Note: the PDK is modified. The flow below ran on IHP SG13G2 with a modified .lib file, in which the cells' delays, pin capacitances and power were randomly rescaled. The results are therefore not those of the original IHP SG13G2. The other PDK files (.lef, .gds, wire RC) are unchanged.

$ cat src/rtl/sr_latch_ctrl_if.sv
// Requester-side bundle for the SR latch controller:
// request/grant handshake plus completion status.
interface sr_latch_ctrl_if #(
    parameter int NREQ = 4
);
    localparam int IW = (NREQ > 1) ? $clog2(NREQ) : 1;

    logic [NREQ-1:0] req;
    logic [NREQ-1:0] op;
    logic [NREQ-1:0] gnt;
    logic            busy;
    logic            done;
    logic            err;
    logic [IW-1:0]   resp_id;

    modport master (
        output req, op,
        input  gnt, busy, done, err, resp_id
    );

    modport slave (
        input  req, op,
        output gnt, busy, done, err, resp_id
    );
endinterface

$ cat src/rtl/sr_latch_ctrl.sv
// Round-robin shared controller for an external NAND SR latch:
// pulses active-low s/r, waits a guard time, checks feedback.
module sr_latch_ctrl #(
    parameter int NREQ    = 4,
    parameter int PULSE_W = 2,
    parameter int GUARD_W = 3
) (
    input  logic clk,
    input  logic rst_n,
    sr_latch_ctrl_if.slave bus,
    output logic s,
    output logic r,
    input  logic q,
    input  logic qbar
);
    localparam int IW = (NREQ > 1) ? $clog2(NREQ) : 1;

    typedef enum logic [1:0] {IDLE, DRIVE, GUARD, CHECK} state_t;

    state_t          state, state_nx;
    logic [3:0]      cnt, cnt_nx;
    logic [IW-1:0]   ptr, ptr_nx;
    logic [IW-1:0]   id, id_nx;
    logic [IW-1:0]   win;
    logic            hit;
    logic            op_l, op_nx;
    logic [NREQ-1:0] gnt_q, gnt_nx;
    logic            s_nx, r_nx;
    logic [1:0]      q_sync, qb_sync;
    logic            qs, qbs;
    int              idx;

    assign qs  = q_sync[1];
    assign qbs = qb_sync[1];

    // Two-flop synchronizers for the asynchronous latch feedback
    always_ff @(posedge clk or negedge rst_n) begin
        if (!rst_n) begin
            q_sync  <= 2'b00;
            qb_sync <= 2'b00;
        end else begin
            q_sync  <= {q_sync[0], q};
            qb_sync <= {qb_sync[0], qbar};
        end
    end

    // Round-robin pick: first active request at or after ptr
    always_comb begin
        hit = 1'b0;
        win = '0;
        idx = 0;
        for (int i = 0; i < NREQ; i++) begin
            idx = int'(ptr) + i;
            if (idx >= NREQ) idx = idx - NREQ;
            if (!hit && bus.req[idx]) begin
                hit = 1'b1;
                win = IW'(idx);
            end
        end
    end

    // Next state; s/r are derived from the next state so they are
    // registered and can never glitch low together
    always_comb begin
        state_nx = state;
        cnt_nx   = cnt;
        ptr_nx   = ptr;
        id_nx    = id;
        op_nx    = op_l;
        gnt_nx   = '0;
        unique case (state)
            IDLE: begin
                if (hit) begin
                    state_nx    = DRIVE;
                    cnt_nx      = 4'(PULSE_W - 1);
                    gnt_nx[win] = 1'b1;
                    id_nx       = win;
                    op_nx       = bus.op[win];
                    ptr_nx      = (win == IW'(NREQ - 1)) ? '0 : win + 1'b1;
                end
            end
            DRIVE: begin
                if (cnt == 4'd0) begin
                    state_nx = GUARD;
                    cnt_nx   = 4'(GUARD_W - 1);
                end else begin
                    cnt_nx = cnt - 4'd1;
                end
            end
            GUARD: begin
                if (cnt == 4'd0) state_nx = CHECK;
                else             cnt_nx   = cnt - 4'd1;
            end
            CHECK:   state_nx = IDLE;
            default: state_nx = IDLE;
        endcase
        s_nx = !(state_nx == DRIVE && op_nx);
        r_nx = !(state_nx == DRIVE && !op_nx);
    end

    // State, grant pulse and latch drive registers
    always_ff @(posedge clk or negedge rst_n) begin
        if (!rst_n) begin
            state <= IDLE;
            cnt   <= 4'd0;
            ptr   <= '0;
            id    <= '0;
            op_l  <= 1'b0;
            gnt_q <= '0;
            s     <= 1'b1;
            r     <= 1'b1;
        end else begin
            state <= state_nx;
            cnt   <= cnt_nx;
            ptr   <= ptr_nx;
            id    <= id_nx;
            op_l  <= op_nx;
            gnt_q <= gnt_nx;
            s     <= s_nx;
            r     <= r_nx;
        end
    end

    assign bus.gnt     = gnt_q;
    assign bus.busy    = (state != IDLE);
    assign bus.resp_id = id;
    assign bus.done    = (state == CHECK) && (qs == op_l) && (qbs == !qs);
    assign bus.err     = (state == CHECK) && !((qs == op_l) && (qbs == !qs));
endmodule
$ cat src/flat_wrapper.sv
// flat-port wrapper written by rule: the top's interface ports become plain ports
module sr_latch_ctrl_flat 
#(
    parameter int NREQ    = 4,
    parameter int PULSE_W = 2,
    parameter int GUARD_W = 3
)
  (clk, rst_n, s, r, q, qbar, bus_req, bus_op, bus_gnt, bus_busy, bus_done, bus_err, bus_resp_id);
  sr_latch_ctrl_if #(.NREQ(NREQ)) bus_i ();
  input  logic clk;
  input  logic rst_n;
  output logic s;
  output logic r;
  input  logic q;
  input  logic qbar;
  input wire logic [$bits(bus_i.req)-1:0] bus_req;
  input wire logic [$bits(bus_i.op)-1:0] bus_op;
  output wire logic [$bits(bus_i.gnt)-1:0] bus_gnt;
  output wire logic [$bits(bus_i.busy)-1:0] bus_busy;
  output wire logic [$bits(bus_i.done)-1:0] bus_done;
  output wire logic [$bits(bus_i.err)-1:0] bus_err;
  output wire logic [$bits(bus_i.resp_id)-1:0] bus_resp_id;
  assign bus_i.req = bus_req;
  assign bus_i.op = bus_op;
  assign bus_gnt = bus_i.gnt;
  assign bus_busy = bus_i.busy;
  assign bus_done = bus_i.done;
  assign bus_err = bus_i.err;
  assign bus_resp_id = bus_i.resp_id;
  sr_latch_ctrl #(.NREQ(NREQ), .PULSE_W(PULSE_W), .GUARD_W(GUARD_W)) u_core (.clk(clk), .rst_n(rst_n), .bus(bus_i), .s(s), .r(r), .q(q), .qbar(qbar));
endmodule
$ cat config.mk
export PLATFORM = ihp-sg13g2
export DESIGN_NAME = sr_latch_ctrl_flat
export DESIGN_NICKNAME = d
export VERILOG_FILES = /design/src/rtl/sr_latch_ctrl_if.sv /design/src/rtl/sr_latch_ctrl.sv /design/src/flat_wrapper.sv
export SDC_FILE = /design/constraint.sdc
export NUM_CORES = 1
export LEC_CHECK = 0
export ABC_AREA = 1
export BUFFER_PORTS_ARGS = -buffer_cell sg13g2_buf_1
export CAP_MARGIN = 20
export CORE_AREA = 18 18 81 84
export CTS_CLUSTER_DIAMETER = 120
export DETAILED_ROUTE_END_ITERATION = 8
export DIE_AREA = 0 0 99 102
export GPL_TIMING_DRIVEN = 0
export LIB_FILES = /design/modified/sg13g2_stdcell_typ_1p20V_25C.lib
export PLACE_DENSITY = 0.78
export SLEW_MARGIN = 20
export SYNTH_ARGS = -nofsm -noshare
export SYNTH_HDL_FRONTEND = slang
export SYNTH_SLANG_ARGS = --single-unit
$ cat constraint.sdc
create_clock -name clk -period 1.05 [get_ports clk]
set_input_delay 0.105 -clock clk [delete_from_list [all_inputs] [get_ports clk]]
set_output_delay 0.105 -clock clk [all_outputs]
set_load 0.03 [all_outputs]
$ cat ihp-sg13g2_excerpts/config.mk
# Some lines of ihp-sg13g2/config.mk
# A value set with ?= is a default, which the design's own settings replace.
export DONT_USE_CELLS += \
sg13g2_lgcp_1 \
sg13g2_sighold \
sg13g2_slgcp_1 \
sg13g2_dfrbp_2
export IO_PLACER_V ?= Metal2
export IO_PLACER_H ?= Metal3
export CORE_MARGIN ?= 17.5
export PLACE_DENSITY ?= 0.65
export MIN_ROUTING_LAYER    ?= Metal2
export MAX_ROUTING_LAYER    ?= Metal5
$ cat ihp-sg13g2_excerpts/tech.lef
# Some lines of ihp-sg13g2/lef/sg13g2_tech.lef
LAYER Metal2
  TYPE ROUTING ;
  DIRECTION VERTICAL ;
  PITCH 0.48 ;
  WIDTH 0.20 ;
END Metal2
LAYER Metal3
  TYPE ROUTING ;
  DIRECTION HORIZONTAL ;
  PITCH 0.42 ;
  WIDTH 0.20 ;
END Metal3
LAYER Metal4
  TYPE ROUTING ;
  DIRECTION VERTICAL ;
  PITCH 0.48 ;
  WIDTH 0.20 ;
END Metal4
LAYER Metal5
  TYPE ROUTING ;
  DIRECTION HORIZONTAL ;
  PITCH 0.42 ;
  WIDTH 0.20 ;
END Metal5
# Some lines of ihp-sg13g2/lef/sg13g2_stdcell.lef
SITE CoreSite
  CLASS CORE ;
  SIZE 0.48 BY 3.78 ;
END CoreSite
$ cat ihp-sg13g2_excerpts/setRC.tcl
# Some lines of ihp-sg13g2/setRC.tcl
# kohm/um and pF/um, for estimates until the routed wires are extracted.
set_layer_rc -layer Metal2 -resistance 2.53519E-03 -capacitance 1.69121E-04
set_layer_rc -layer Metal3 -resistance 1.54329E-03 -capacitance 1.82832E-04
set_layer_rc -layer Metal4 -resistance 6.31424E-04 -capacitance 1.66454E-04
set_layer_rc -layer Metal5 -resistance 6.84051E-04 -capacitance 8.57431E-05
set_wire_rc -signal -resistance 2.07259E-03 -capacitance 1.73072E-04
set_wire_rc -clock -resistance 2.48603E-03 -capacitance 1.44812E-04
$ cat ihp-sg13g2_excerpts/modified/cells.lib
/* modified .lib (not the original values) */
/* Excerpt of the modified library that the flow read. Cells: for some kinds of gate, the type with
   the most instances after synthesis of the first run. Some cells of the worst setup path after
   synthesis of the first run are included. Some of that path's arcs have their delay table, with
   only the index points near the path's slews and loads. The other tables are samples, cut to their
   first index points. Everything else is left out. */
/* /design/modified/sg13g2_stdcell_typ_1p20V_25C.lib (modified) */
library (sg13g2_stdcell_typ_1p20V_25C) {
  delay_model : table_lookup;
  capacitive_load_unit (1,pf);
  leakage_power_unit : "1pW";
  time_unit : "1ns";
  voltage_unit : "1V";
  nom_voltage : 1.2;
  power_lut_template (POWER_7x7ds1) {
    variable_1 : input_transition_time;
    variable_2 : total_output_net_capacitance;
  }
  lu_table_template (TIMING_DELAY_7x7ds1) {
    variable_1 : input_net_transition;
    variable_2 : total_output_net_capacitance;
  }
  power_lut_template (passive_POWER_7x1ds1) {
    variable_1 : input_transition_time;
  }
  cell (sg13g2_a21oi_1) {
    area : 9.072;
    cell_leakage_power : 214.072;
    pin (Y) {
      direction : "output";
      function : "!((A1*A2)+B1)";
      timing () {
        related_pin : "A1";
        timing_sense : negative_unate;
        timing_type : combinational;
        cell_rise (TIMING_DELAY_7x7ds1) {
          index_1 ("0.0186, 0.0966");
          index_2 ("0.001, 0.0234, 0.039");
          values ( \
            "0.050663, 0.192999, 0.290235", \
            "0.0784596, 0.228055, 0.325749" \
          );
        }
      }
    }
    pin (A1) {
      direction : "input";
      capacitance : 0.00271253;
      rise_capacitance : 0.00268733;
      fall_capacitance : 0.00273773;
    }
    pin (A2) {
      direction : "input";
      capacitance : 0.00274454;
      rise_capacitance : 0.00278624;
      fall_capacitance : 0.00270284;
    }
    pin (B1) {
      direction : "input";
      capacitance : 0.00259046;
      rise_capacitance : 0.00265392;
      fall_capacitance : 0.00252701;
    }
  }
  cell (sg13g2_and2_1) {
    area : 9.072;
    cell_leakage_power : 242.194;
    pin (X) {
      direction : "output";
      function : "(A*B)";
      timing () {
        related_pin : "A";
        timing_sense : positive_unate;
        timing_type : combinational;
        cell_fall (TIMING_DELAY_7x7ds1) {
          index_1 ("0.0186, 0.0966");
          index_2 ("0.001, 0.0234");
          values ( \
            "0.0366473, 0.0729937", \
            "0.0584594, 0.0957119" \
          );
        }
      }
    }
    pin (A) {
      direction : "input";
      capacitance : 0.00223745;
      rise_capacitance : 0.00223905;
      fall_capacitance : 0.00223585;
    }
    pin (B) {
      direction : "input";
      capacitance : 0.00223179;
      rise_capacitance : 0.00227876;
      fall_capacitance : 0.00218481;
    }
  }
  cell (sg13g2_dfrbpq_1) {
    area : 48.9888;
    cell_leakage_power : 980.191;
    pin (Q) {
      direction : "output";
      function : "IQ";
      timing () {
        related_pin : "CLK";
        timing_sense : non_unate;
        timing_type : rising_edge;
        cell_rise (TIMING_DELAY_7x7ds1) {
          index_1 ("0.0186, 0.0966");
          index_2 ("0.001, 0.0234, 0.039");
          values ( \
            "0.110982, 0.157305, 0.188059", \
            "0.137657, 0.184388, 0.215225" \
          );
        }
      }
    }
    pin (CLK) {
      direction : "input";
      capacitance : 0.00229883;
      rise_capacitance : 0.00246456;
      fall_capacitance : 0.00210549;
      internal_power () {
        rise_power (passive_POWER_7x1ds1) {
          index_1 ("0.0186, 0.0966");
          values ( \
            "0.0220936, 0.021321" \
          );
        }
      }
    }
    pin (D) {
      direction : "input";
      capacitance : 0.00117828;
      rise_capacitance : 0.00116991;
      fall_capacitance : 0.00118667;
    }
    pin (RESET_B) {
      direction : "input";
      capacitance : 0.00422193;
      rise_capacitance : 0.00423017;
      fall_capacitance : 0.00421506;
    }
    ff (IQ,IQN) {
      clear : "RESET_B'";
      clocked_on : "CLK";
      next_state : "D";
    }
  }
  cell (sg13g2_inv_1) {
    area : 5.4432;
    cell_leakage_power : 120.336;
    pin (Y) {
      direction : "output";
      function : "!(A)";
      timing () {
        related_pin : "A";
        timing_sense : negative_unate;
        timing_type : combinational;
        cell_fall (TIMING_DELAY_7x7ds1) {
          index_1 ("0.0186, 0.0966");
          index_2 ("0.001, 0.0234");
          values ( \
            "0.0133221, 0.0483393", \
            "0.0265884, 0.0789595" \
          );
        }
      }
      internal_power () {
        related_pin : "A";
        rise_power (POWER_7x7ds1) {
          index_1 ("0.0186, 0.0966, 0.174");
          index_2 ("0.001, 0.0234, 0.039");
          values ( \
            "0.0020498, 0.00263592, 0.00262786", \
            "0.00204919, 0.00230965, 0.00241314", \
            "0.00229689, 0.00223445, 0.00229697" \
          );
        }
      }
    }
    pin (A) {
      direction : "input";
      capacitance : 0.0025807;
      rise_capacitance : 0.00262728;
      fall_capacitance : 0.00253414;
    }
  }
  cell (sg13g2_mux2_1) {
    area : 18.144;
    cell_leakage_power : 312.851;
    pin (X) {
      direction : "output";
      function : "(!S*A0)+(S*A1)";
      timing () {
        related_pin : "A0";
        timing_sense : positive_unate;
        timing_type : combinational;
        cell_rise (TIMING_DELAY_7x7ds1) {
          index_1 ("0.0186, 0.0966, 0.174");
          index_2 ("0.001, 0.0234, 0.039");
          values ( \
            "0.087094, 0.164946, 0.213881", \
            "0.126244, 0.204463, 0.253504", \
            "0.152886, 0.232089, 0.281288" \
          );
        }
      }
    }
    pin (A0) {
      direction : "input";
      capacitance : 0.00216883;
      rise_capacitance : 0.00220195;
      fall_capacitance : 0.0021357;
    }
    pin (A1) {
      direction : "input";
      capacitance : 0.00225;
      rise_capacitance : 0.00228298;
      fall_capacitance : 0.00221701;
    }
    pin (S) {
      direction : "input";
      capacitance : 0.00393924;
      rise_capacitance : 0.00397534;
      fall_capacitance : 0.00390314;
    }
  }
  cell (sg13g2_nand2_1) {
    area : 7.2576;
    cell_leakage_power : 120.243;
    pin (Y) {
      direction : "output";
      function : "!(A*B)";
      timing () {
        related_pin : "A";
        timing_sense : negative_unate;
        timing_type : combinational;
        cell_rise (TIMING_DELAY_7x7ds1) {
          index_1 ("0.0186, 0.0966, 0.174");
          index_2 ("0.001, 0.0234, 0.039");
          values ( \
            "0.0265801, 0.101627, 0.152212", \
            "0.0511356, 0.15153, 0.20392", \
            "0.0633898, 0.19107, 0.249718" \
          );
        }
      }
    }
    pin (A) {
      direction : "input";
      capacitance : 0.00274163;
      rise_capacitance : 0.00278126;
      fall_capacitance : 0.00270201;
    }
    pin (B) {
      direction : "input";
      capacitance : 0.00282921;
      rise_capacitance : 0.00294123;
      fall_capacitance : 0.00271719;
    }
  }
  cell (sg13g2_nor2_1) {
    area : 7.2576;
    cell_leakage_power : 200.675;
    pin (Y) {
      direction : "output";
      function : "!(A+B)";
      internal_power () {
        related_pin : "B";
        rise_power (POWER_7x7ds1) {
          index_1 ("0.0186, 0.0966, 0.174");
          index_2 ("0.001, 0.0234, 0.039");
          values ( \
            "0.00298437, 0.00354257, 0.00354592", \
            "0.00287292, 0.00320416, 0.00325161", \
            "0.00307879, 0.00317461, 0.00320004" \
          );
        }
      }
    }
    pin (A) {
      direction : "input";
      capacitance : 0.00304068;
      rise_capacitance : 0.00301218;
      fall_capacitance : 0.00306918;
    }
    pin (B) {
      direction : "input";
      capacitance : 0.00291906;
      rise_capacitance : 0.00299277;
      fall_capacitance : 0.00284534;
    }
  }
  cell (sg13g2_nor2b_2) {
    area : 12.7008;
    pin (Y) {
      direction : "output";
      function : "!(A+!B_N)";
      timing () {
        related_pin : "A";
        timing_sense : negative_unate;
        timing_type : combinational;
        cell_fall (TIMING_DELAY_7x7ds1) {
          index_1 ("0.0186, 0.0966, 0.174");
          index_2 ("0.001, 0.0468");
          values ( \
            "0.0152397, 0.057921", \
            "0.0298646, 0.0930331", \
            "0.0375602, 0.119438" \
          );
        }
      }
    }
    pin (A) {
      direction : "input";
      capacitance : 0.00567165;
      rise_capacitance : 0.00582798;
      fall_capacitance : 0.00551533;
    }
    pin (B_N) {
      direction : "input";
      capacitance : 0.00268047;
      rise_capacitance : 0.00272502;
      fall_capacitance : 0.00263592;
    }
  }
  cell (sg13g2_o21ai_1) {
    area : 9.072;
    cell_leakage_power : 258.346;
    pin (Y) {
      direction : "output";
      function : "!((A1+A2)*B1)";
      timing () {
        related_pin : "A1";
        timing_sense : negative_unate;
        timing_type : combinational;
        cell_rise (TIMING_DELAY_7x7ds1) {
          index_1 ("0.0186, 0.0966");
          index_2 ("0.001, 0.0234");
          values ( \
            "0.046789, 0.156539", \
            "0.0667438, 0.179222" \
          );
        }
      }
    }
    pin (A1) {
      direction : "input";
      capacitance : 0.00286582;
      rise_capacitance : 0.00294455;
      fall_capacitance : 0.00278708;
    }
    pin (A2) {
      direction : "input";
      capacitance : 0.00283951;
      rise_capacitance : 0.00299841;
      fall_capacitance : 0.00268061;
    }
    pin (B1) {
      direction : "input";
      capacitance : 0.00272819;
      rise_capacitance : 0.00280468;
      fall_capacitance : 0.00265169;
    }
  }
  cell (sg13g2_xnor2_1) {
    area : 14.5152;
    cell_leakage_power : 276.569;
    pin (Y) {
      direction : "output";
      function : "!(A^B)";
      timing () {
        related_pin : "A";
        timing_sense : non_unate;
        timing_type : combinational;
        cell_rise (TIMING_DELAY_7x7ds1) {
          index_1 ("0.0186, 0.0966, 0.174");
          index_2 ("0.001, 0.0234, 0.039");
          values ( \
            "0.0342695, 0.117441, 0.174099", \
            "0.0516208, 0.137707, 0.194594", \
            "0.0623997, 0.155211, 0.212589" \
          );
        }
      }
    }
    pin (A) {
      direction : "input";
      capacitance : 0.00477852;
      rise_capacitance : 0.00480673;
      fall_capacitance : 0.00475031;
    }
    pin (B) {
      direction : "input";
      capacitance : 0.00432506;
      rise_capacitance : 0.00434317;
      fall_capacitance : 0.00430696;
    }
  }
}
# results with the modified .lib
# Use of the excerpt's cells after synthesis of the first run
[synth_cell_usage] cell="nor2_1" count=37 area_um2=268.5
[synth_cell_usage] cell="inv_1" count=36 area_um2=196.0
[synth_cell_usage] cell="dfrbpq_1" count=21 area_um2=1028.8
[synth_cell_usage] cell="o21ai_1" count=11 area_um2=99.8
[synth_cell_usage] cell="a21oi_1" count=8 area_um2=72.6
[synth_cell_usage] cell="nor2b_2" count=3 area_um2=38.1
[synth_cell_usage] cell="nand2_1" count=3 area_um2=21.8
[synth_cell_usage] cell="and2_1" count=2 area_um2=18.1
[synth_cell_usage] cell="mux2_1" count=1 area_um2=18.1
[synth_cell_usage] cell="xnor2_1" count=1 area_um2=14.5
[synth_cell_usage] cell="types not in the excerpt (10)" count=29 area_um2=303.0
[synth_cell_usage] cell="all cells" count=152 area_um2=2079.3

# Cell delays on the worst setup path before layout of the first run
# No wires, ideal clock.
[synth_launch] kind="register -> register" launch_clk_at_ns=0.0000
[synth_arcs] cell="dfrbpq_1" pins="CLK->Q" edge_in_out="rise->rise" in_slew_ns=0.0000 fanout=8 load_pF=0.0318 cell_delay_ns=0.1674
[synth_arcs] cell="nor2_1" pins="A->Y" edge_in_out="rise->fall" in_slew_ns=0.0971 fanout=1 load_pF=0.0058 cell_delay_ns=0.0510
[synth_arcs] cell="nor2_2" pins="A->Y" edge_in_out="fall->rise" in_slew_ns=0.0333 fanout=3 load_pF=0.0114 cell_delay_ns=0.0573
[synth_arcs] cell="inv_1" pins="A->Y" edge_in_out="rise->fall" in_slew_ns=0.0496 fanout=2 load_pF=0.0056 cell_delay_ns=0.0271
[synth_arcs] cell="nor2_1" pins="B->Y" edge_in_out="fall->rise" in_slew_ns=0.0196 fanout=4 load_pF=0.0120 cell_delay_ns=0.0769
[synth_arcs] cell="nor2_1" pins="A->Y" edge_in_out="rise->fall" in_slew_ns=0.0886 fanout=1 load_pF=0.0022 cell_delay_ns=0.0400
[synth_arcs] cell="and2_1" pins="A->X" edge_in_out="fall->fall" in_slew_ns=0.0243 fanout=2 load_pF=0.0059 cell_delay_ns=0.0461
[synth_arcs] cell="o21ai_1" pins="A1->Y" edge_in_out="fall->rise" in_slew_ns=0.0199 fanout=3 load_pF=0.0090 cell_delay_ns=0.0861
[synth_arcs] cell="nor2_1" pins="B->Y" edge_in_out="rise->fall" in_slew_ns=0.0882 fanout=1 load_pF=0.0025 cell_delay_ns=0.0349
[synth_arcs] cell="inv_1" pins="A->Y" edge_in_out="fall->rise" in_slew_ns=0.0264 fanout=3 load_pF=0.0087 cell_delay_ns=0.0304
[synth_arcs] cell="nor2b_1" pins="A->Y" edge_in_out="rise->fall" in_slew_ns=0.0297 fanout=1 load_pF=0.0058 cell_delay_ns=0.0280
[synth_arcs] cell="nor3_2" pins="A->Y" edge_in_out="fall->rise" in_slew_ns=0.0241 fanout=2 load_pF=0.0088 cell_delay_ns=0.0809
[synth_arcs] cell="nor2b_2" pins="A->Y" edge_in_out="rise->fall" in_slew_ns=0.0705 fanout=2 load_pF=0.0067 cell_delay_ns=0.0320
[synth_arcs] cell="nor2b_2" pins="A->Y" edge_in_out="fall->rise" in_slew_ns=0.0214 fanout=1 load_pF=0.0012 cell_delay_ns=0.0243
[synth_path_end] t_arrival_ns=0.7823 required_ns=0.9682 setup_slack_ns=0.1859

# results with the modified .lib
==> flow_summary.ini, run 1 <==
[run_status]
outcome = complete, no violations

[power]
share_seq_of_total_power_pct = 57.7
share_comb_of_total_power_pct = 36.2
power_per_cell_area_mw_per_mm2 = 2090
power_leakage_nw = 215
max-vdd-ir-drop_v = 0.0154
clock_power_share_pct = 6.1
power.share.switching_pct = 25.0
power_mw = 5.15
cell_internal_pwr_mw = 3.86
power.switching_mw = 1.29

[grt]
antenna_found_initial = 0
metal3_usage_pct = 7.99
grt_pass1_wl_mm = 6.14
grtUsagemetal4_pct = 0
track_usage_pct = 5.41
grt_max_degree = 9
first_global_vias = 1052
globalRouteOverflowTotal = 0
highest_utilization_routing_layer_at_the_global_route_stage = Metal2
grt_use_metal2_pct = 14.3

[layout]
nFillCells = 222
final_nets = 205
n_antenna_cell = 0
instances_no_fill = 194
area_delta_synth_final_pct = 18.3
fraction_of_final_layout_cells_with_drive_strength_greater_than_1_pct = 13.4
ff_latch_area_mm2 = 0.00103
multi_input_area_um2 = 882

[route]
drt_first_pass_iters = 4
dr_total_vias = 1036
drt_first_iter_violations = 70
wirelength_mm = 3.74
avg_vias_per_cell = 5.34
drc = 0
wl_per_cell_um = 19.3
route.antenna.remaining_nets = 0

[worst_hold_path]
hold_path_depth = 0
hold-path-endpoint = u_core.q_sync[1]
min_from = u_core.q_sync[0]
hold_path.class = flip-flop to flip-flop

[timing]
postLayoutSetupSlackWorst_ns = 0.0443
fin_skew_ns = 0.0115
report.final.setup_viol = 0
timing.hold.ws_ns = 0.134
slew_violations = 0
hold_violations = 0
slew_headroom_pct = 92.8
worstMarginPinSlew_ns = 0.180
min_period_over_period_pct = 95.8
grt_setup_unrepaired = yes
drv_fanout = 0
max_freq_ghz = 0.994
final_critical_period_ns = 1.01

[logic_synthesis]
post-synth-top-area-fraction_pct = 49.5
synth_area_mm2 = 0.00208
synth_top_cells_by_area = dfrbpq_1 49%, nor2_1 13%, inv_1 9.4%, nor3_1 5.2%, o21ai_1 4.8%
syn_avg_cell_area_um2 = 13.7
synth-seq-area-share_pct = 49.5
yosysMostFrequentCell = nor2_1
leading_register_cell_type_out_of_synthesis = dfrbpq_1
synthDistinctLibCells = 20
synth_warnings = 1
synth_nets = 164
netlist_top_cells_count = 37 x nor2_1, 36 x inv_1, 21 x dfrbpq_1
syn-instance-count = 152
synth_area_leader_cell = dfrbpq_1
synth_seq_cells = 21

[die]
die-height_um = 102
initial_core_util_pct = 51.9
floorplan.io_pins = 23
tapcell.inserted = 0
design.die.area_mm2 = 0.0101
row_count = 17
core_mm2 = 0.00401
die_x_um = 99

[place]
dpl_worst_slack_ns = -0.00975
placement.io_buffers = 22
detailed_place_hpwl_mm = 2.82
dp.cells = 177
finalWeightedCongestion = 0.460

[cts]
cts.reportedPaths.clkPinSlew_ns = 0.06
insertion_delay_ns = 0.17
cts_root_buf = buf_2
cts_tree = done
number_of_buffers_created_by_cts = 5
max-clock-path-buffers = 2
clock_sink_count = 21
cts-htree-levels = 2

[setup_path]
critPathMaxFanout = 8
critPathArrivalTime_ns = 1.09
worst_r2r_endpoint = u_core.r
worstSetupPathType = flip-flop to flip-flop
worst_r2r_startpoint = u_core.ptr[0]
setup.worst_path.start_class = flip-flop
worst_ep_required_time_ns = 1.13
worst-r2r-cell-count = 12
setup.reg_to_reg.worst_slack_ns = 0.04
cp-end-kind = flip-flop

[flow_run]
cap_violations = 0
-- worst max path at each step --
| stage | from | end | slack (ns) | cells after the start |
|---|---|---|---|---|
| 2_1_floorplan | u_core.ptr[0] | u_core.r | 0.19 | 13 |
| 3_3_place_gp | u_core.ptr[0] | u_core.cnt[1] | 0.06 | 6 |
| 3_5_place_dp | u_core.ptr[0] | u_core.cnt[1] | -0.01 | 6 |
| 4_1_cts | u_core.ptr[0] | u_core.cnt[1] | 0.005 | 6 |
| 5_1_grt | u_core.ptr[0] | u_core.ptr[1] | -0.05 | 11 |
| 6_report | u_core.ptr[0] | u_core.r | 0.04 | 12 |
-- routing by layer --
layer	vias to the layer above	wire, µm
Metal2	436	2100
Metal3	37	1490
Metal1	563	-
Metal5	-	0
Metal4	0	150
-- logic make-up (layout without fill, tap and decap cells) --
kind of cell           count (synthesis)  count (layout)  synth area share, %
multiplexers                           1               1                0.873
flip-flops                            21              21                 49.5
AND/OR/NAND/NOR                       68              68                 28.0
XOR/XNOR                               1               1                0.698
buffers and inverters                 38              80                 10.3
AO/OA/AOI/OAI                         23              23                 10.6
-- repair_timing --
action,CTS,global route
hold buffers,1,1
gates cloned,0,0
setup endpoints to repair,1,10
resized for setup,0,9
setup buffers,2,5
pin swaps,1,5
endpoints found under the hold margin,1,1
-- worst max-delay path, stage by stage (launching register included) --
cell      delay [ns]
dfrbpq_2        0.17
inv_4           0.03
nor2_1          0.05
nor2_2          0.05
nor2_2          0.07
o21ai_1         0.07
o21ai_1         0.10
nor2_1          0.05
o21ai_1         0.08
o21ai_1         0.06
nor3_2          0.10
nor2b_2         0.04
nor2b_2         0.03
-- cell type report --
type                    count  area share, %
flip-flops and latches     21           41.9
repair buffers             34           10.8
inverters                  38           8.70
clock buffers               8           2.73
multi-input cells          93           35.8
-- layout by cell type (no fill, tap or decap) --
cell type      count
buf_1             34
nor2_1            33
nor2b_2            3
xnor2_1            1
nor2_2             8
a21oi_1            7
nor4_2             1
nor2b_1            3
nor3_2             4
inv_1             36
dfrbpq_2           1
o21ai_1           11
inv_2              1
nor3_1            10
inv_4              1
mux2_1             1
a21oi_2            1
a21o_1             3
dlygate4sd3_1      2
nand2_1            3
and2_1             2
dfrbpq_1          20
and3_1             1
buf_2              6
a22oi_1            1
-- per-stage QoR --
stage | TNS [ns] | area (µm²) | util [%]
after global placement | 0 | 2240 | 55.8
after global routing | -0.116 | 2460 | 61.4
final | 0 | 2460 | 61.4
after CTS | 0 | 2360 | 58.8
after detailed placement | -0.00975 | 2260 | 56.4
after floorplan | 0 | 2080 | -
-- power by group through the flow --
stage | logic, mW | clock network (mW) | registers [mW]
2_1_floorplan | 1.25 | 0 | 3.04
3_3_place_gp | 1.57 | 0 | 2.99
3_5_place_dp | 1.65 | 0 | 2.99
4_1_cts | 1.68 | 0.318 | 2.96
5_1_grt | 2.08 | 0.361 | 2.99
6_report | 1.87 | 0.314 | 2.97
-- state kept, by name, indices dropped and copies added (netlist names), 2 cells and up --
signal	cells
u_core.cnt	4
u_core.bus.resp_id	2
u_core.state	2
u_core.qb_sync	2
u_core.ptr	2
u_core.bus.gnt	4
u_core.q_sync	2
(Power assumes the default switching activity.)
==> run 2: changes to the inputs <==
--- a/config.mk
+++ b/config.mk
@@ -15,6 +15,7 @@
 export GPL_TIMING_DRIVEN = 0
 export LIB_FILES = /design/modified/sg13g2_stdcell_typ_1p20V_25C.lib
 export PLACE_DENSITY = 0.78
+export SETUP_SLACK_MARGIN = 0.2
 export SLEW_MARGIN = 20
 export SYNTH_ARGS = -nofsm -noshare
 export SYNTH_HDL_FRONTEND = slang
# results with the modified .lib
==> run 2 against run 1 <==
The run now ends with setup timing unresolved; sequential power hardly changed; power is 6.0% higher; combinational power is 15% higher; clock power is 3% higher; first-iteration DRC count is 14% higher; wire length is 4.4% higher; die area stayed put; clock-buffer cell count stayed put; non-clock buffer count is 10 higher; utilization is 2.9 points higher; cell count is 5.2% higher; largest cell class unchanged; largest power group unchanged; highest routed layer unchanged.
==> flow_summary.ini, run 2 (synthesis gave the netlist of run 1 again) <==
[power]
power.share.switching_pct = 25.8
share_seq_of_total_power_pct = 54.7
clock_power_share_pct = 5.9
power.switching_mw = 1.41
power_per_cell_area_mw_per_mm2 = 2120
cell_internal_pwr_mw = 4.05
max-vdd-ir-drop_v = 0.0135
power_leakage_nw = 203
share_comb_of_total_power_pct = 39.4

[timing]
worstMarginPinSlew_ns = 0.188
final_critical_period_ns = 1.05
slew_violations = 0
min_period_over_period_pct = 100
slew_headroom_pct = 92.5
postLayoutSetupSlackWorst_ns = -0.00203
grt_setup_unrepaired = yes
hold_violations = 0
report.final.setup_viol = 1
timing.hold.ws_ns = 0.143
drv_fanout = 0
max_freq_ghz = 0.951
fin_skew_ns = 0.00371

[setup_path]
worst_ep_required_time_ns = 1.14
critPathArrivalTime_ns = 1.15
worstSetupPathType = flip-flop to flip-flop
setup.worst_path.start_class = flip-flop
cp-end-kind = flip-flop
critPathMaxFanout = 8

[layout]
most_common_cell_after_layout_fill_and_taps_aside = buf_1
final_nets = 215
n_antenna_cell = 0
area_delta_synth_final_pct = 23.9
fraction_of_final_layout_cells_with_drive_strength_greater_than_1_pct = 20.1
multi_input_area_um2 = 914
nFillCells = 217
ff_latch_area_mm2 = 0.00103
fin_util_pct = 64.3
final_cell_mix = 41 x buf_1, 35 x inv_1, 27 x nor2_1

[run_status]
violations_in_the_final_reports = setup timing
outcome = complete, but fails checks

[route]
drt_first_iter_violations = 80
drc = 0
wl_per_cell_um = 19.1
route.antenna.remaining_nets = 0
wirelength_mm = 3.91
drt_first_pass_iters = 4
dr_total_vias = 1106
avg_vias_per_cell = 5.42

[place]
dpl_worst_slack_ns = 0.0525
placement.io_buffers = 22
detailed_place_hpwl_mm = 2.77
finalWeightedCongestion = 0.455

[grt]
grt_pass1_wl_mm = 6.39
grt_max_degree = 9
track_usage_pct = 5.75
globalRouteOverflowTotal = 0
first_global_vias = 1107
antenna_found_initial = 0

[cts]
cts_tree = done
cts.reportedPaths.clkPinSlew_ns = 0.05
max-clock-path-buffers = 2
clock_sink_count = 21
cts_root_buf = buf_2
number_of_buffers_created_by_cts = 5
cts-htree-levels = 2
insertion_delay_ns = 0.18

[die]
floorplan.io_pins = 23
design.die.area_mm2 = 0.0101
initial_core_util_pct = 51.9
row_count = 17
die-height_um = 102
die_x_um = 99
tapcell.inserted = 0
core_mm2 = 0.00401

[worst_hold_path]
hold_path.class = flip-flop to flip-flop

[flow_run]
cap_violations = 0
-- run 2: per-stage QoR --
| step | instance area, µm² | instances | total power, mW | TNS, ns |
|---|---|---|---|---|
| final | 2580 | 204 | 5.46 | -0.00203 |
| after global routing | 2580 | 204 | 5.74 | -0.177 |
| after CTS | 2480 | 197 | 5.17 | 0 |
| after detailed placement | 2260 | 177 | 4.66 | 0 |
| after global placement | 2240 | 174 | 4.57 | 0 |
| after floorplan | 2080 | 152 | 4.30 | 0 |
-- run 2: area by class of cell --
class | instances | share of cell area, %
Timing Repair Buffer | 44 | 13.4
Multi-Input combinational cell | 93 | 35.5
Inverter | 38 | 8.38
Sequential cell | 21 | 40.1
Clock buffer | 8 | 2.61
-- run 2: worst paths after layout --
check                             startpoint                 to  slack [ns]  depth (start not counted)
max                            u_core.ptr[0]           u_core.r      -0.002                         12
min                        u_core.qb_sync[0]  u_core.qb_sync[1]        0.14                          0
max reg2reg                    u_core.ptr[0]           u_core.r      -0.002                         12
min reg2reg                u_core.qb_sync[0]  u_core.qb_sync[1]        0.14                          0
max in group asynchronous              rst_n        u_core.op_l        0.59                          3
min in group asynchronous              rst_n    u_core.state[0]        0.22                          2
-- run 2: critical path: stages, from the launching register on --
cell and delay (ns):
dfrbpq_2 0.17, xnor2_1 0.08, inv_2 0.04, o21ai_1 0.07, buf_2 0.11, o21ai_1 0.07
o21ai_1 0.13, nor2_2 0.06, inv_2 0.03, nor2b_2 0.02, nor3_2 0.10, nor2b_2 0.04
nor2b_2 0.03
-- run 2: routing by layer --
metal / vias up / routed length [µm] / global-route usage, %
Metal1: 585 / - / -
Metal2: 490 / 2250 / 15.4
Metal3: 31 / 1490 / 8.03
Metal4: 0 / 157 / 0.329
Metal5: - / 0 / 0
-- run 2: power by group through the flow --
stage | registers (mW) | logic, mW | clock network [mW]
final | 2.99 | 2.15 | 0.323
after global routing | 3.00 | 2.38 | 0.365
after CTS | 2.97 | 1.87 | 0.327
after detailed placement | 3.00 | 1.65 | 0
after global placement | 3.00 | 1.57 | 0
after floorplan | 3.05 | 1.25 | 0
-- run 2: repair_timing --
item | in CTS | in global routing
setup buffers | 10 | 7
hold buffers | 2 | 0
gates resized for setup | 9 | 13
endpoints found under the hold margin | 2 | 0
pin swaps | 10 | 7
endpoints found under the setup margin | 12 | 17
==> run 3: changes to the inputs <==
--- a/config.mk
+++ b/config.mk
@@ -5,7 +5,6 @@
 export SDC_FILE = /design/constraint.sdc
 export NUM_CORES = 1
 export LEC_CHECK = 0
-export ABC_AREA = 1
 export BUFFER_PORTS_ARGS = -buffer_cell sg13g2_buf_1
 export CAP_MARGIN = 20
 export CORE_AREA = 18 18 81 84
@@ -14,7 +13,7 @@
 export DIE_AREA = 0 0 99 102
 export GPL_TIMING_DRIVEN = 0
 export LIB_FILES = /design/modified/sg13g2_stdcell_typ_1p20V_25C.lib
-export PLACE_DENSITY = 0.78
+export PLACE_DENSITY = 0.73
 export SETUP_SLACK_MARGIN = 0.2
 export SLEW_MARGIN = 20
 export SYNTH_ARGS = -nofsm -noshare
# results with the modified .lib
==> run 3 against run 2 <==
The run now ends clean; design area down 9.9%; hold slack worse by 0.0014 ns; cell count shrank 23%; largest cell class unchanged; largest power group unchanged; highest routed layer unchanged.
==> flow_summary.ini, run 3 <==
[timing]
hold_violations = 0
setup-tns-final_ns = 0
worstMarginPinSlew_ns = 0.196
postLayoutSetupSlackWorst_ns = 0.132
slew_violations = 0
max_freq_ghz = 1.09
min_period_over_period_pct = 87.4
fin_skew_ns = 0.0121
final_critical_period_ns = 0.918
slew_headroom_pct = 92.2
grt_setup_unrepaired = yes
report.final.setup_viol = 0
drv_fanout = 0

[logic_synthesis]
syn_avg_cell_area_um2 = 16.8
yosysMostFrequentCell = dfrbpq_1
synth_seq_cells = 21
post-synth-top-area-fraction_pct = 53.9
synth_top_cells_by_area = dfrbpq_1 54%, o21ai_1 5.2%, a22oi_1 3.4%, and2_1 3.3%, nor2b_1 3.3%
synthDistinctLibCells = 27
synth-seq-area-share_pct = 53.9
syn-instance-count = 114
netlist_top_cells_count = 21 x dfrbpq_1, 11 x o21ai_1, 10 x inv_1
synth_area_leader_cell = dfrbpq_1
synth_warnings = 1
leading_register_cell_type_out_of_synthesis = dfrbpq_1
synth_nets = 126
synth_area_mm2 = 0.00191

[run_status]
outcome = complete, no violations

[worst_hold_path]
hold-path-endpoint = u_core.qb_sync[1]
min_from = u_core.qb_sync[0]
hold_path.class = flip-flop to flip-flop
hold_path_depth = 0

[route]
dr_total_vias = 965
route.antenna.remaining_nets = 0
drc = 0
wirelength_mm = 3.55
avg_vias_per_cell = 6.11
drt_first_pass_iters = 4
wl_per_cell_um = 22.5
drt_first_iter_violations = 89

[power]
power_per_cell_area_mw_per_mm2 = 1960
clock_power_share_pct = 7.0
max-vdd-ir-drop_v = 0.0162
power.share.switching_pct = 19.6
share_seq_of_total_power_pct = 65.2
power.switching_uw = 894
cell_internal_pwr_mw = 3.66
power_mw = 4.56
share_comb_of_total_power_pct = 27.7
power_leakage_nw = 230

[cts]
cts.reportedPaths.clkPinSlew_ns = 0.06
cts_root_buf = buf_2
cts_tree = done
cts-htree-levels = 2
clock_sink_count = 21
number_of_buffers_created_by_cts = 5
insertion_delay_ns = 0.18
max-clock-path-buffers = 2

[die]
die_x_um = 99
row_count = 17
floorplan.io_pins = 23
die-height_um = 102
initial_core_util_pct = 47.6
tapcell.inserted = 0
design.die.area_mm2 = 0.0101
core_mm2 = 0.00401

[setup_path]
worst_r2r_endpoint = u_core.s
worst-path-buf-inv = 2
worst-r2r-cell-count = 7
cp_cell_sequence = mux2_1 -> a22oi_1 -> buf_2 -> a21o_1 -> and4_1 -> buf_2 -> nor3_1
worst_ep_required_time_ns = 1.15
critPathMaxFanout = 5
cp_common_cell = buf_2
critical-path-slowest-cell = mux2_1
setup.reg_to_reg.worst_slack_ns = 0.13
critical_path.top_delay_family = compound AO/OA/AOI/OAI gates
critPathArrivalTime_ns = 1.01
worst_r2r_startpoint = u_core.ptr[1]
critical_path.max_stage_delay_ns = 0.17
setup.worst_path.start_class = flip-flop
cp-end-kind = flip-flop
worstSetupPathType = flip-flop to flip-flop

[grt]
antenna_found_initial = 0
grt_pass1_wl_mm = 5.66
grt_max_degree = 9
track_usage_pct = 5.25
globalRouteOverflowTotal = 0
first_global_vias = 904

[layout]
fraction_of_final_layout_cells_with_drive_strength_greater_than_1_pct = 17.7
final_nets = 169
most_common_cell_after_layout_fill_and_taps_aside = buf_1
final_area_mm2 = 0.00232
final_cell_mix = 30 x buf_1, 17 x dfrbpq_1, 12 x buf_2
n_antenna_cell = 0
area_delta_synth_final_pct = 21.6
fin_util_pct = 57.9

[place]
finalWeightedCongestion = 0.451
placement.io_buffers = 22
placement.cell_area_mm2 = 0.00211
dpl_worst_slack_ns = 0.0764
detailed_place_hpwl_mm = 2.61

[flow_run]
cap_violations = 0
==> run 3: changes by cell type in the layout (fill, tap and decap cells not counted), sizes merged, moves of 4 or more <==
cell | previous run | this run
nor2 | 41 | 8
inv | 38 | 10
nor3 | 14 | 7
buf | 50 | 44
a22oi | 1 | 6
and2 | 2 | 7
nand2b | 0 | 4
==> run 3: kinds of logic (layout without fill, tap and decap cells) <==
logic type / count (synthesis) / after routing / synth area share, %
buffers and inverters: 12 / 56 / 3.61
xor gates and xnor gates: 2 / 2 / 1.52
and+or+nand+nor: 50 / 50 / 24.9
DFF: 21 / 21 / 53.9
muxes: 1 / 1 / 0.950
AOI/OAI and AO/OA: 28 / 28 / 15.2
==> run 3: stage by stage <==
| step | std cells | hold slack (ns) |
|---|---|---|
| after floorplan | 114 | 0.128 |
| after global placement | 136 | 0.131 |
| after detailed placement | 141 | 0.129 |
| after CTS | 155 | 0.146 |
| after global routing | 158 | 0.145 |
| final | 158 | 0.142 |
==> run 3: how the worst max path moves through the flow <==
| stage | slack [ns] | to | cells after the start | startpoint |
|---|---|---|---|---|
| 2_1_floorplan | 0.19 | u_core.r | 5 | u_core.ptr[1] |
| 3_3_place_gp | 0.12 | u_core.r | 6 | bus_req[2] |
| 3_5_place_dp | 0.08 | u_core.r | 6 | bus_req[2] |
| 4_1_cts | 0.12 | u_core.r | 6 | u_core.ptr[1] |
| 5_1_grt | 0.09 | u_core.s | 7 | u_core.ptr[1] |
| 6_report | 0.13 | u_core.s | 7 | u_core.ptr[1] |
==> run 3: routing by layer <==
metal / vias up / GRT usage [%] / wire, µm
Metal5: - / 0 / 0
Metal1: 499 / - / -
Metal3: 31 / 6.73 / 1300
Metal4: 0 / 0 / 165
Metal2: 435 / 15.1 / 2080
==> run 3: cell type report <==
cell class                      instances  area, µm²
Multi-Input combinational cell         81        844
Buffer                                  2       18.1
Fill cell                             228       1690
Inverter                               10       54.4
Sequential cell                        21       1040
Clock buffer                            8       67.1
Timing Repair Buffer                   36        303
==> run 3: power by group through the flow <==
stage | Combinational [mW] | Sequential (mW) | Clock (mW)
after floorplan | 0.778 | 3.02 | 0
after global placement | 1.05 | 2.97 | 0
after detailed placement | 1.11 | 2.98 | 0
after CTS | 1.18 | 2.95 | 0.333
after global routing | 1.38 | 2.98 | 0.370
final | 1.26 | 2.97 | 0.321
==> run 3: worst register-to-register path: cells and delay by family, from the launching register on <==
kind | cells | stage delay [ns]
AOI/OAI and AO/OA | 2 | 0.21
buffers and inverters | 2 | 0.17
DFF | 1 | 0.15
muxes | 1 | 0.17
and+or+nand+nor | 2 | 0.13
==> run 3: repair_timing <==
item,4_1_cts,5_1_grt
pin swaps,6,5
hold buffers,2,0
setup endpoints to repair,9,13
resized for setup,6,13
setup buffers,4,3
hold endpoints to repair,2,0
